$ cat src/rtl/mdio_phy_mgr.sv
// mdio_phy_mgr: PHY init, link polling and host register access sequencer for mdio_ct
module mdio_phy_mgr #(
  parameter logic [4:0] PHY_ADDR = 5'd0,
  parameter int POLL_INTERVAL = 1000000,
  parameter int RST_TRIES = 16,
  parameter int ACK_TIMEOUT = 255
) (
  input  logic        clk,
  input  logic        rst,
  output logic        cyc_o,
  output logic        we_o,
  output logic [4:0]  phy_adr_o,
  output logic [4:0]  reg_adr_o,
  output logic [15:0] tx_dat_o,
  input  logic        ack_i,
  input  logic [15:0] rx_dat_i,
  input  logic        host_req_i,
  input  logic        host_we_i,
  input  logic [4:0]  host_reg_i,
  input  logic [15:0] host_wdat_i,
  output logic        host_ack_o,
  output logic [15:0] host_rdat_o,
  output logic        init_done_o,
  output logic        init_err_o,
  output logic        link_up_o,
  output logic        speed_o,
  output logic        fdx_o
);
  localparam int IW = $clog2(POLL_INTERVAL);
  localparam int TW = $clog2(RST_TRIES + 1);
  localparam int AW = $clog2(ACK_TIMEOUT + 1);
  typedef enum logic [2:0] {S_RST_WR, S_RST_RD, S_AN_WR, S_WAIT, S_BMSR, S_LPA, S_HOST, S_ERR} state_t;
  state_t state_q, state_d;
  logic cyc_q, cyc_d, we_q, we_d;
  logic [4:0] reg_q, reg_d;
  logic [15:0] tx_q, tx_d;
  logic [AW-1:0] ack_cnt_q, ack_cnt_d;
  logic [IW-1:0] ivl_q, ivl_d;
  logic [TW-1:0] tries_q, tries_d;
  logic host_ack_q, host_ack_d;
  logic [15:0] host_rdat_q, host_rdat_d;
  logic done_q, done_d, err_q, err_d, link_q, link_d, spd_q, spd_d, fdx_q, fdx_d;
  logic xact, req_we, host_go, xact_done, timeout, bmsr_link;
  logic [4:0] req_reg;
  logic [15:0] req_dat;
  assign xact = state_q inside {S_RST_WR, S_RST_RD, S_AN_WR, S_BMSR, S_LPA, S_HOST};
  assign req_we = state_q == S_RST_WR || state_q == S_AN_WR || (state_q == S_HOST && host_we_i);
  assign req_reg = state_q == S_BMSR ? 5'd1 : state_q == S_LPA ? 5'd5 : state_q == S_HOST ? host_reg_i : 5'd0;
  assign req_dat = state_q == S_RST_WR ? 16'h8000 : state_q == S_AN_WR ? 16'h1200 : state_q == S_HOST ? host_wdat_i : 16'h0000;
  assign xact_done = cyc_q & ack_i;
  assign timeout = cyc_q & ~ack_i & (ack_cnt_q == AW'(ACK_TIMEOUT - 1));
  assign host_go = host_req_i & ~host_ack_q;
  assign bmsr_link = rx_dat_i[2] & rx_dat_i[5];
  always_comb begin
    state_d = state_q;
    cyc_d = cyc_q;
    we_d = we_q;
    reg_d = reg_q;
    tx_d = tx_q;
    ack_cnt_d = cyc_q ? ack_cnt_q + 1'b1 : '0;
    ivl_d = ivl_q;
    tries_d = tries_q;
    host_ack_d = 1'b0;
    host_rdat_d = host_rdat_q;
    done_d = done_q;
    err_d = err_q;
    link_d = link_q;
    spd_d = spd_q;
    fdx_d = fdx_q;
    if (xact && !cyc_q) begin
      cyc_d = 1'b1;
      we_d = req_we;
      reg_d = req_reg;
      tx_d = req_dat;
    end
    if (xact_done) cyc_d = 1'b0;
    case (state_q)
      S_RST_WR: if (xact_done) begin
        state_d = S_RST_RD;
        tries_d = '0;
      end
      S_RST_RD: if (xact_done) begin
        if (!rx_dat_i[15]) state_d = S_AN_WR;
        else if (tries_q == TW'(RST_TRIES - 1)) begin
          state_d = S_ERR;
          err_d = 1'b1;
        end else tries_d = tries_q + 1'b1;
      end
      S_AN_WR: if (xact_done) begin
        state_d = S_WAIT;
        done_d = 1'b1;
        ivl_d = '0;
      end
      S_WAIT: begin
        if (host_go) state_d = S_HOST;
        else if (ivl_q == IW'(POLL_INTERVAL - 1)) state_d = S_BMSR;
        else ivl_d = ivl_q + 1'b1;
      end
      S_BMSR: if (xact_done) begin
        state_d = bmsr_link ? S_LPA : S_WAIT;
        ivl_d = '0;
        link_d = bmsr_link & link_q;
        spd_d = bmsr_link & spd_q;
        fdx_d = bmsr_link & fdx_q;
      end
      S_LPA: if (xact_done) begin
        state_d = S_WAIT;
        ivl_d = '0;
        link_d = 1'b1;
        spd_d = rx_dat_i[8] | rx_dat_i[7];
        fdx_d = rx_dat_i[8] | (~rx_dat_i[7] & rx_dat_i[6]);
      end
      S_HOST: if (xact_done) begin
        state_d = err_q ? S_ERR : S_WAIT;
        host_ack_d = 1'b1;
        host_rdat_d = we_q ? 16'hFFFF : rx_dat_i;
      end
      S_ERR: if (host_go) state_d = S_HOST;
      default: ;
    endcase
    if (timeout) begin
      cyc_d = 1'b0;
      err_d = 1'b1;
      state_d = S_ERR;
    end
    if (state_d == S_ERR) begin
      link_d = 1'b0;
      spd_d = 1'b0;
      fdx_d = 1'b0;
    end
  end
  always_ff @(posedge clk) begin
    if (rst) begin
      state_q <= S_RST_WR;
      cyc_q <= 1'b0;
      we_q <= 1'b0;
      reg_q <= '0;
      tx_q <= '0;
      ack_cnt_q <= '0;
      ivl_q <= '0;
      tries_q <= '0;
      host_ack_q <= 1'b0;
      host_rdat_q <= '0;
      done_q <= 1'b0;
      err_q <= 1'b0;
      link_q <= 1'b0;
      spd_q <= 1'b0;
      fdx_q <= 1'b0;
    end else begin
      state_q <= state_d;
      cyc_q <= cyc_d;
      we_q <= we_d;
      reg_q <= reg_d;
      tx_q <= tx_d;
      ack_cnt_q <= ack_cnt_d;
      ivl_q <= ivl_d;
      tries_q <= tries_d;
      host_ack_q <= host_ack_d;
      host_rdat_q <= host_rdat_d;
      done_q <= done_d;
      err_q <= err_d;
      link_q <= link_d;
      spd_q <= spd_d;
      fdx_q <= fdx_d;
    end
  end
  assign cyc_o = cyc_q;
  assign we_o = we_q;
  assign phy_adr_o = PHY_ADDR;
  assign reg_adr_o = reg_q;
  assign tx_dat_o = tx_q;
  assign host_ack_o = host_ack_q;
  assign host_rdat_o = host_rdat_q;
  assign init_done_o = done_q;
  assign init_err_o = err_q;
  assign link_up_o = link_q;
  assign speed_o = spd_q;
  assign fdx_o = fdx_q;
endmodule
$ cat config.mk
export PLATFORM = ihp-sg13g2
export DESIGN_NAME = mdio_phy_mgr
export DESIGN_NICKNAME = d
export VERILOG_FILES = /design/src/rtl/mdio_phy_mgr.sv
export SDC_FILE = /design/constraint.sdc
export NUM_CORES = 1
export LEC_CHECK = 0
export ABC_AREA = 0
export BUFFER_PORTS_ARGS = -buffer_cell sg13g2_buf_2
export CORE_UTILIZATION = 40
export CTS_CLUSTER_SIZE = 7
export DETAILED_ROUTE_END_ITERATION = 12
export PLACE_DENSITY = 0.59
export SLEW_MARGIN = 25
export SYNTH_ARGS = -nofsm -noshare
export SYNTH_HDL_FRONTEND = slang
export SYNTH_SLANG_ARGS = --single-unit
export TNS_END_PERCENT = 50
$ cat constraint.sdc
create_clock -name clk -period 1.5 [get_ports clk]
set_input_delay 0.075 -clock clk [delete_from_list [all_inputs] [get_ports clk]]
set_output_delay 0.075 -clock clk [all_outputs]
set_load 0.01 [all_outputs]
# Word-level counts from Yosys, hierarchy flattened
# Index checks and enable logic that the tools add are counted.
[word_totals]
reg_bits = 81
word_cells = 125
[op_classes]
add_sub_neg = 3
n_eq_ne = 20
muxes = 45
bitwise_logic = 16
reduce_logical = 26
[ops]
columns = ["op", "count"]
rows = [
  ["16-bit 2-to-1 mux", 4],
  ["20-bit 2-to-1 mux", 3],
  ["20-bit case mux with 2 select lines", 1],
  ["3-bit 2-to-1 mux", 13],
  ["5-bit 2-to-1 mux", 7],
  ["3-bit case mux with 7 select lines", 1],
  ["20-bit by 1-bit adder with 20-bit output, second input constant", 1],
  ["20-bit equality test, second input constant", 1],
  ["2-bit != test, second input constant", 8],
  ["3-bit equality test, second input constant", 5],
  ["2-bit nonzero test", 7],
  ["1-bit 2-to-1 mux", 12],
  ["5-bit case mux with 2 select lines", 1],
  ["1-bit bitwise AND", 9],
  ["8-bit by 1-bit adder with 8-bit output, second input constant", 1],
  ["8-bit equality test, second input constant", 1],
  ["4-bit AND reduction", 2],
  ["2-bit OR reduction", 4],
  ["3-bit by 2-bit equality test with 1-bit output, second input constant", 2],
  ["1-bit case mux with 2 select lines", 3],
  ["6-bit nonzero test", 1],
  ["3-bit OR reduction", 2],
  ["5-bit by 1-bit adder with 5-bit output, second input constant", 1],
  ["5-bit by 4-bit equality test with 1-bit output, second input constant", 1],
  ["other kinds (11)", 19],
]

# Longest topological paths before layout
# Gate-level depths: netlist of run 1.
[logic_depth]
ltp_word = 8
depth_mapped = 8

# Worst setup path after synthesis of run 1
# No wires, ideal clock.
[synth_timing]
path_type = "reg-to-reg"
start = "reg ivl_q[6]"
end = "reg ivl_q[19]"
setup_ns = 0.121
arrival_time_ns = 1.090
path_slack_ns = 0.289
path_stages_with_launch = 7
n_path_buf = 0
period_less_slack_ns = 1.211
cell_sequence = "dfrbpq_1 -> nand4_1 -> nor3_2 -> and4_2 -> nand4_1 -> xor2_1 -> nor2_1"
[synth_via]
elab_chain_len = 4
[synth_rtl]
columns = ["element", "line", "text"]
rows = [
  ["from (decl)", "38", "logic [IW-1:0] ivl_q, ivl_d;"],
  ["from (signal assigned)", "156", "ivl_q <= ivl_d;"],
  ["20-bit by 1-bit adder with 20-bit output", "97", "else ivl_d = ivl_q + 1'b1;"],
  ["20-bit 2-to-1 mux", "96", "else if (ivl_q == IW'(POLL_INTERVAL - 1)) state_d = S_BMSR;"],
  ["20-bit 2-to-1 mux", "95", "if (host_go) state_d = S_HOST;"],
  ["20-bit case mux with 2 select lines", "77", "case (state_q)"],
]
# Several ways; a longest one is shown, not always the timed one. The select of a mux whose other input is x is not followed.
# A chain may end at the register's enable or synchronous reset.

# Worst setup path after layout of run 1
[layout_timing]
start = "reg ivl_q[3]"
end = "reg ivl_q[17]"
# The elaborated chain is that of the path after synthesis.

==> results by group, run 1 <==
Clock network
  • Clock latency on the worst-skew pair: 0.33 ns
  • H-tree depth: 4
  • Clk buf depth: 2
  • Reg clk slew, reported paths: 0.03 ns
  • Root buf cell: buf_4
  • CTS tree: done
  • Clk sinks: 81
  • Inserted Clock Buffers: 17

Critical path
  • Worst path depth: 9
  • Max stage delay on crit path: 0.24 ns
  • Worst setup endpoint: ivl_q[17]$_SDFFE_PP0P_
  • Crit path from: ivl_q[3]$_SDFFE_PP0P_
  • Critical path's top delay family: simple AND/OR/NAND/NOR gates
  • Worst path slowest cell: dfrbpq_1
  • Kind of critical path: reg -> reg
  • Worst r2r path cells: 9
  • CP Max Fanout: 7
  • CP bufs+invs: 3
  • CP startpoint kind: flop
  • CP Data Arrival Time: 1.64 ns
  • Reg-to-Reg End: ivl_q[17]$_SDFFE_PP0P_
  • Worst reg2reg setup slack: 0.08 ns
  • Worst path cell trace: nand3_1 > nor4_2 > buf_2 > a221oi_1 > buf_2 > buf_1 > nand3_1 > mux2_1 > nor2_2
  • Crit end category: flop
  • Reg2Reg Launch Point: ivl_q[3]$_SDFFE_PP0P_
  • CP required: 1.71 ns

Yosys
  • Ys Warns: 1
  • Ys flop type: dfrbpq_1
  • Post-synthesis sequential area ratio: 54.74%
  • Syn Inst Count: 430
  • Synthesized area: 7250 um2
  • #FFs+latches synth: 81
  • Synth Area per Inst: 16.86 um2
  • Post-synth cell types: 36

Outcome
  • Run status: finished, violations left
  • Failing checks: fanout limit

Routing
  • Drt first pass iters: 4
  • Wl on Metal2: 8518 um
  • Post-Route WL: 14680 um
  • DRC: 0
  • Detailed router's first-iteration violation count: 144
  • Via Count: 3585
  • Wirelength per Cell: 21.66 um
  • Final ANT Viol Nets: 0
  • Metal4 wire length: 169 um
  • Vias per inst: 5.288
  • Metal3 Routed Length: 5997 um

Floorplan
  • Core ar.: 17720 um2
  • Die width: 169.6 um
  • Starting Density: 40.92%
  • Rows: 35
  • Tap Count: 0
  • Area of the die: 28770 um2
  • Die height: 169.6 um
  • Num ports: 92

Pwr
  • Pwr Density: 472.0 nW/um2
  • P_sw: 0.7183 mW
  • Combinational Power Share: 5.2%
  • Sw Ratio: 15.61%
  • P_leak: 546.0 nW
  • Sequential share of power: 64.0%
  • Design Power: 4.602 mW
  • Worst VDD drop: 5.523 mV
  • Int Pwr: 3.883 mW
  • Clock power share: 30.8%

STA
  • Max Clock Freq: 702.9 MHz
  • Final min period: 1.423 ns
  • Hold Violations, Final: 0
  • Fin. max-slew vios: 0
  • Hold WS: 0.03875 ns
  • Rel. slew slack: 88.39%
  • Period utilization: 94.85%
  • Max-fanout violation count: 1
  • Count of final setup violators: 0
  • Final worst slack: 0.07727 ns
  • Setup TNS: 0 ns
  • Layout Skew: 0.006084 ns
  • Worst-Margin Slew: 0.2912 ns

Placed design
  • HPWL Detailed: 11100 um
  • Gpl congestion: 0.4445
  • PortBufs: 86
  • Pre-CTS setup slack: 0.04193 ns

GRT
  • Largest net degree at the start of global routing: 17
  • Vias in the first global route: 3681
  • Total track usage: 7.096%
  • First-pass GRT wire length: 23360 um
  • Initial antenna violation count: 0
  • Congestion Overflow GR: 0

Layout
  • Final nets: 707
  • ANT cells: 0
  • Finished Core Util: 55.02%
  • Proportion of layout cells with a drive suffix above 1: 17.85%
  • Area Growth Syn to Fin: 34.46%

Job
  • Max-cap viol count: 0

Hold path
  • HP Class: in -> reg
==> metal layers <==
metal | vias up | GRT usage [%] | part of all wire (%)
Metal4 | 0 | 0 | 1.2
Metal5 | - | 0 | 0
Metal3 | 54 | 10.60 | 41
Metal1 | 1938 | - | -
Metal2 | 1593 | 18.69 | 58
==> sequential cells by signal (all words and copies together) (netlist names) <==
name / count
ivl_q: 20
host_rdat_o: 16
tx_dat_o: 16
ack_cnt_q: 8
reg_adr_o: 5
tries_q: 5
state_q: 3
cyc_o: 1
fdx_o: 1
host_ack_o: 1
init_done_o: 1
init_err_o: 1
link_up_o: 1
speed_o: 1
we_o: 1
==> worst min path at each step <==
stage	start	endpoint	slack [ns]	depth (start not counted)
2_1_floorplan	host_reg_i[1]	reg_adr_o[1]$_SDFFE_PP0P_	0.19	2
3_3_place_gp	host_wdat_i[0]	tx_dat_o[0]$_SDFFE_PP0P_	0.26	3
3_5_place_dp	host_reg_i[3]	reg_adr_o[3]$_SDFFE_PP0P_	0.26	3
4_1_cts	host_we_i	we_o$_SDFFE_PP0P_	0.02	5
5_1_grt	host_reg_i[0]	reg_adr_o[0]$_SDFFE_PP0P_	0.01	4
6_report	host_reg_i[0]	reg_adr_o[0]$_SDFFE_PP0P_	0.04	4
==> synthesized netlist by cell type (4+ instances only) <==
| master | instances | share of area [%] |
|---|---|---|
| dfrbpq_1 | 81 | 55 |
| nor2_1 | 80 | 8.0 |
| nor3_1 | 44 | 5.5 |
| a22oi_1 | 22 | 3.3 |
| buf_1 | 22 | 2.2 |
| xor2_1 | 20 | 4.0 |
| a21oi_1 | 17 | 2.1 |
| o21ai_1 | 17 | 2.1 |
| nand2b_1 | 15 | 1.9 |
| nand3_1 | 13 | 1.6 |
| nor2b_1 | 13 | 1.6 |
| nand2_1 | 11 | 1.1 |
| nand4_1 | 11 | 1.7 |
| inv_1 | 9 | 0.68 |
| and2_1 | 7 | 0.88 |
| and3_1 | 6 | 1.1 |
| buf_2 | 6 | 0.75 |
| nand3b_1 | 6 | 1.1 |
| nor4_2 | 4 | 1.2 |
| or2_1 | 4 | 0.50 |
==> per-stage QoR <==
stage | instance area, um2 | cells
6_report | 9749 | 678
5_1_grt | 9749 | 678
4_1_cts | 9712 | 675
3_5_place_dp | 8684 | 609
3_3_place_gp | 8684 | 609
2_1_floorplan | 7860 | 514
==> cell type report <==
type | instances | area [um2]
tie cells | 86 | 624.2
fillers | 1000 | 7969
clock buffers | 17 | 391.9
repair buffers | 162 | 1649
flip-flops and latches | 81 | 3968
inverters | 9 | 48.99
clock inverters | 15 | 81.65
multi-input cells | 308 | 2985
==> tightest hold or removal path, stage by stage <==
cell	delay, ns
buf_2	0.06
a21o_1	0.11
a22oi_1	0.06
nor2_1	0.04
==> kinds of logic after synthesis <==
kind of cell,after synthesis,synth area share [%]
other,2,0.2002
xor gates and xnor gates,22,4.405
and+or+nand+nor,223,27.68
DFF,81,54.74
AOI/OAI and AO/OA,62,8.698
buffers and inverters,39,4.029
muxes,1,0.2503
==> repair_timing <==
| item | CTS | global route |
|---|---|---|
| endpoints found under the hold margin | 33 | 0 |
| gates resized for setup | 0 | 3 |
| setup buffers | 0 | 3 |
| hold buffers | 34 | 0 |
| setup endpoints to repair | 0 | 20 |
==> cells in the final DEF, fill, tap and decap left out <==
cell | synthesis | layout
buf_2 | 6 | 91
dfrbpq_1 | 81 | 81
tiehi | 1 | 81
nor2_1 | 80 | 80
nor3_1 | 44 | 43
buf_1 | 22 | 37
dlygate4sd3_1 | 0 | 34
inv_1 | 9 | 24
a22oi_1 | 22 | 22
xor2_1 | 20 | 20
a21oi_1 | 17 | 17
o21ai_1 | 17 | 17
buf_8 | 0 | 16
nand2b_1 | 15 | 15
nand3_1 | 13 | 13
nor2b_1 | 13 | 13
nand2_1 | 11 | 11
nand4_1 | 11 | 11
and2_1 | 7 | 7
and3_1 | 6 | 6
nand3b_1 | 6 | 6
tielo | 1 | 5
nor4_2 | 4 | 4
or2_1 | 4 | 3
a221oi_1 | 3 | 3
nor3_2 | 1 | 2
xnor2_1 | 2 | 2
nor2_2 | 2 | 2
a21o_1 | 2 | 2
nor2b_2 | 1 | 1
nor4_1 | 1 | 1
nand2_2 | 1 | 1
or4_1 | 1 | 1
a21oi_2 | 1 | 1
or2_2 | 0 | 1
and4_2 | 1 | 1
mux2_1 | 1 | 1
or3_1 | 1 | 1
buf_4 | 2 | 1
==> power by group through the flow <==
| stage | clock network, mW | registers [mW] | logic (mW) |
|---|---|---|---|
| floorplan | 0 | 2.97 | 0.104 |
| global placement | 0 | 2.98 | 0.179 |
| detailed placement | 0 | 2.98 | 0.179 |
| CTS | 1.47 | 2.94 | 0.234 |
| global route | 1.56 | 2.94 | 0.266 |
| finish | 1.42 | 2.94 | 0.239 |
Note: power is estimated with default switching activity, not from simulation.
==> run 2: changes to the inputs <==
==> constraint.sdc (replaced) <==
create_clock -name clk -period 1.85 [get_ports clk]
set_input_delay 0.0925 -clock clk [delete_from_list [all_inputs] [get_ports clk]]
set_output_delay 0.0925 -clock clk [all_outputs]
set_load 0.01 [all_outputs]
==> run 2 against run 1 <==
Effect of this change:
- the flow still finishes with violations (fanout limit)
- hold slack worse by 0.019 ns
- non-clock buffer count down 12
- sequential share of layout area up 0.52 points
- clock-buffer cell count unchanged
- via count down 1.9%
- first-iteration DRC count up 12%
- cell count down 1.8%
- total power down 19%
- critical path type unchanged
- highest routed layer unchanged
==> results by group, run 2 (synthesized netlist as in run 1, its figures left out) <==
Job
  • Max-cap viol count: 0

Clock network
  • Clock latency on the worst-skew pair: 0.34 ns
  • Clk sinks: 81
  • CTS tree: done
  • H-tree depth: 4
  • Reg clk slew, reported paths: 0.04 ns
  • Inserted Clock Buffers: 17
  • Root buf cell: buf_4
  • Clk buf depth: 2

Pwr
  • Pwr Density: 388.2 nW/um2
  • P_leak: 545.1 nW
  • Worst VDD drop: 4.955 mV

Placed design
  • Dpl cells: 602
  • HPWL Detailed: 10830 um
  • Gpl congestion: 0.4482
  • PortBufs: 86

Routing
  • Final ANT Viol Nets: 0
  • Post-Route WL: 14340 um
  • Via Count: 3517
  • Detailed router's first-iteration violation count: 161
  • Wirelength per Cell: 21.53 um
  • DRC: 0
  • Drt first pass iters: 4
  • Vias per inst: 5.281

Layout
  • Proportion of layout cells with a drive suffix above 1: 17.12%
  • Final nets: 695
  • Filler Cells Inserted: 1047
  • Area Growth Syn to Fin: 32.76%
  • Layout Cells excl Fill: 666
  • Commonest cells after routing, fill and taps aside: buf_2 (86), dfrbpq_1 (81), tiehi (81), nor2_1 (80), nor3_1 (44)
  • ANT cells: 0
  • Max reg flops: 20
  • Most common cell after layout, fill and taps aside: buf_2
  • Largest Register: ivl_q

Floorplan
  • Core ar.: 17720 um2
  • Num ports: 92
  • Rows: 35
  • Area of the die: 28770 um2
  • Tap Count: 0
  • Die width: 169.6 um
  • Starting Density: 40.92%
  • Die height: 169.6 um

GRT
  • Initial antenna violation count: 0
  • First-pass GRT wire length: 23080 um
  • Congestion Overflow GR: 0
  • Largest net degree at the start of global routing: 17
  • Total track usage: 6.964%
  • Vias in the first global route: 3661

Critical path
  • CP startpoint kind: flop
  • CP required: 2.06 ns
  • Crit end category: flop
  • CP Data Arrival Time: 1.78 ns
  • Kind of critical path: reg -> reg
  • Worst r2r path cells: 7
  • CP Max Fanout: 8

STA
  • Worst-Margin Slew: 0.4329 ns
  • RSZ-0062 raised after global routing: no
  • Hold Violations, Final: 0
  • Final min period: 1.571 ns
  • Fin. max-slew vios: 0
  • Rel. slew slack: 82.73%
  • Period utilization: 84.90%
  • Layout Skew: 0.009620 ns
  • Count of final setup violators: 0
  • Max Clock Freq: 636.6 MHz
  • Setup TNS: 0 ns
  • Hold WS: 0.02015 ns
  • Max-fanout violation count: 1

Outcome
  • Run status: finished, violations left
  • Failing checks: fanout limit

Hold path
  • Worst Hold Depth: 3
  • HP Class: in -> reg
==> run 2: changes by cell type in the layout (fill, tap and decap cells not counted) <==
cell,change
nor3_2,-1
nor3_1,+1
buf_2,-5
buf_1,-5
dlygate4sd3_1,-2
or2_1,+1
or2_2,-1
==> run 2: cell type report <==
cell class,count,area (um2),area share [%]
Timing Repair Buffer,150,1535,15.95
Multi-Input combinational cell,308,2976,30.91
Inverter,9,48.99,0.5090
Tie cell,86,624.2,6.484
Sequential cell,81,3968,41.23
Clock inverter,15,81.65,0.8483
Clock buffer,17,391.9,4.072
==> run 2: routing by layer <==
layer   global-route usage [%]  vias to the layer above  wire, um
Metal1                       -                     1918         -
Metal2                   18.75                     1536      8301
Metal3                   10.09                       63      5726
Metal4                       0                        0       312
Metal5                       0                        -         0
==> run 2: worst paths after layout <==
path                                               from  slack [ns]                            to
worst max-delay path              ivl_q[0]$_SDFFE_PP0P_        0.28         ivl_q[1]$_SDFFE_PP0P_
worst min-delay path                       rx_dat_i[15]        0.02  host_rdat_o[15]$_SDFFE_PP0P_
worst max register to register    ivl_q[0]$_SDFFE_PP0P_        0.28         ivl_q[1]$_SDFFE_PP0P_
worst min register to register  tries_q[3]$_SDFFE_PP0P_        0.29       tries_q[3]$_SDFFE_PP0P_
==> run 2: repair_timing <==
item,CTS,global route
setup buffers,0,0
hold buffers,32,0
resized for setup,0,0
endpoints found under the hold margin,34,0
setup endpoints to repair,0,0
==> run 2: report_power, final <==
part	switching, mW	internal [mW]	total [mW]
Sequential	0.00786	2.38	2.39
Clock	0.484	0.677	1.16
Combinational	0.0987	0.0881	0.187
Total	0.591	3.14	3.74
==> run 2: per-stage QoR <==
step	power, mW	util (%)	worst slack [ns]	area [um2]
floorplan	2.496	-	0.6388	7860
global placement	2.556	48.70	0.3763	8629
detailed placement	2.556	48.70	0.3079	8629
CTS	3.771	54.33	0.3106	9625
global route	3.868	54.33	0.1202	9625
finish	3.736	54.33	0.2793	9625
==> run 2: worst max-delay path, cell delays in order (launching register included) <==
cell      delay, ns
dfrbpq_1       0.26
nand3_1        0.20
nor4_2         0.25
a221oi_1       0.25
buf_1          0.20
nor2_2         0.11
o21ai_1        0.09
a21oi_1        0.09
==> run 3: changes to the inputs <==
==> constraint.sdc (replaced) <==
create_clock -name clk -period 1.6 [get_ports clk]
set_input_delay 0.08 -clock clk [delete_from_list [all_inputs] [get_ports clk]]
set_output_delay 0.08 -clock clk [all_outputs]
set_load 0.01 [all_outputs]
==> run 3 against run 2 <==
Effect of this change:
- the flow still finishes with violations (fanout limit)
- combinational power is 13% higher
- total power is 16% higher
- fmax is 11% higher
- critical path depth stayed put
- largest cell class unchanged
- critical path type unchanged
- sequential share of layout area stayed put
- clock power is 16% higher
==> results by group, run 3 (synthesized netlist as in run 1, its figures left out) <==
Critical path
  • Crit end category: flop
  • CP required: 1.81 ns
  • Worst path cell trace: nand3_1 > nor4_2 > a221oi_1 > buf_1 > nand3_1 > mux2_1 > nor2_2
  • Worst reg2reg setup slack: 0.19 ns
  • Worst path slowest cell: dfrbpq_1
  • Reg-to-Reg End: ivl_q[17]$_SDFFE_PP0P_
  • CP startpoint kind: flop
  • Reg2Reg Launch Point: ivl_q[0]$_SDFFE_PP0P_
  • CP Data Arrival Time: 1.62 ns
  • CP most frequent cell: nand3_1
  • Worst r2r path cells: 7
  • Max stage delay on crit path: 0.25 ns
  • CP Max Fanout: 8
  • Kind of critical path: reg -> reg

Layout
  • Max reg flops: 20
  • Commonest cells after routing, fill and taps aside: buf_2 (87), dfrbpq_1 (81), tiehi (81), nor2_1 (80), nor3_1 (44)
  • Largest Register: ivl_q
  • Proportion of layout cells with a drive suffix above 1: 17.24%
  • ANT cells: 0
  • Most common cell after layout, fill and taps aside: buf_2
  • Area Growth Syn to Fin: 32.76%
  • Final nets: 696
  • Filler Cells Inserted: 1019
  • Final instance area: 9625 um2

Clock network
  • Clock latency on the worst-skew pair: 0.33 ns
  • Clk sinks: 81
  • H-tree depth: 4
  • Clk buf depth: 2
  • CTS tree: done
  • Inserted Clock Buffers: 17
  • # resized after CTS: 0
  • Root buf cell: buf_4
  • Reg clk slew, reported paths: 0.03 ns

Placed design
  • PortBufs: 86
  • Gpl congestion: 0.4481
  • DP Area: 8646 um2
  • HPWL Detailed: 11320 um

STA
  • Setup TNS: 0 ns
  • Rel. slew slack: 89.41%
  • Max-fanout violation count: 1
  • Fin. max-slew vios: 0
  • Layout Skew: 0.003011 ns
  • Period utilization: 88.15%
  • Hold Violations, Final: 0
  • RSZ-0062 raised after global routing: no
  • Max Clock Freq: 709.0 MHz
  • Worst-Margin Slew: 0.2656 ns
  • Count of final setup violators: 0
  • Final min period: 1.410 ns

Pwr
  • Pwr Density: 448.5 nW/um2
  • Worst VDD drop: 4.042 mV
  • P_leak: 550.2 nW

Floorplan
  • Tap Count: 0
  • Rows: 35
  • Die width: 169.6 um
  • Core ar.: 17720 um2
  • Die height: 169.6 um
  • Area of the die: 28770 um2
  • Starting Density: 40.92%
  • Num ports: 92

GRT
  • Largest net degree at the start of global routing: 17
  • Total track usage: 7.155%
  • First-pass GRT wire length: 23380 um
  • Initial antenna violation count: 0
  • Congestion Overflow GR: 0
  • Vias in the first global route: 3648

Routing
  • Detailed router's first-iteration violation count: 151
  • Top routing layer in use: Metal4
  • Metal4 wire length: 243 um
  • Post-Route WL: 14660 um
  • DRC: 0
  • Drt first pass iters: 4
  • Metal3 Routed Length: 5998 um
  • Final ANT Viol Nets: 0
  • Wirelength per Cell: 21.97 um
  • Wl on Metal2: 8414 um
  • Vias per inst: 5.291
  • Via Count: 3529

Hold path
  • HP Class: in -> reg
  • Min-delay src: host_wdat_i[12]
  • Hold Path End: tx_dat_o[12]$_SDFFE_PP0P_
  • Worst Hold Depth: 4

Outcome
  • Run status: finished, violations left
  • Failing checks: fanout limit

Job
  • Max-cap viol count: 0
run 3: cell count changes in the layout (fill, tap and decap cells not counted), sizes merged:
| cell | delta |
|---|---|
| dlygate4sd3 | -1 |
| buf | +2 |
run 3: worst max path at each step:
stage	from	to	slack, ns	cells after the start
global placement	state_q[1]$_SDFF_PP0_	ivl_q[19]$_SDFFE_PP0P_	0.24	7
detailed placement	state_q[0]$_SDFF_PP0_	tries_q[1]$_SDFFE_PP0P_	0.20	7
floorplan	ivl_q[6]$_SDFFE_PP0P_	ivl_q[19]$_SDFFE_PP0P_	0.39	6
global route	state_q[0]$_SDFF_PP0_	speed_o$_SDFFE_PP0P_	0.02	7
finish	ivl_q[0]$_SDFFE_PP0P_	ivl_q[17]$_SDFFE_PP0P_	0.19	7
CTS	state_q[0]$_SDFF_PP0_	tries_q[1]$_SDFFE_PP0P_	0.19	7
run 3: critical path: cells and delay by family, from the launching register on:
family | cells | cell delay, ns
AOI/OAI and AO/OA | 1 | 0.15
buffers and inverters | 1 | 0.15
DFF | 1 | 0.25
muxes | 1 | 0.17
and+or+nand+nor | 4 | 0.58
run 3: area by class of cell:
class	count	area [um2]	area share, %
sequential	81	3968	41.23
multi-input combinational	308	2976	30.91
timing repair buffer	151	1535	15.95
tie	86	624.2	6.484
clock buffer	17	391.9	4.072
clock inverter	15	81.65	0.8483
inverter	9	48.99	0.5090
run 3: power breakdown:
| group | total [mW] | switching (mW) | internal (mW) |
|---|---|---|---|
| logic | 0.212 | 0.112 | 0.100 |
| registers | 2.76 | 0.0103 | 2.75 |
| clock network | 1.34 | 0.560 | 0.782 |
| total | 4.32 | 0.682 | 3.63 |
run 3: timing repair:
action | CTS | global route
hold buffers | 31 | 0
hold endpoints to repair | 31 | 0
setup buffers | 0 | 0
run 3: per-stage QoR:
step / hold slack (ns) / instances / util (%) / setup WS (ns) / power [mW]
after floorplan: 0.1943 / 514 / - / 0.3888 / 2.886
after global placement: 0.2621 / 604 / 48.80 / 0.2436 / 2.954
after detailed placement: 0.2652 / 604 / 48.80 / 0.2007 / 2.955
after CTS: 0.003936 / 667 / 54.33 / 0.1888 / 4.353
after global routing: 0.02089 / 667 / 54.33 / 0.01813 / 4.460
final: 0.01877 / 667 / 54.33 / 0.1895 / 4.317
run 3: layer usage:
| layer | vias up | track usage [%] |
|---|---|---|
| Metal5 | - | 0 |
| Metal4 | 0 | 0 |
| Metal3 | 45 | 10.59 |
| Metal2 | 1569 | 18.98 |
| Metal1 | 1915 | - |
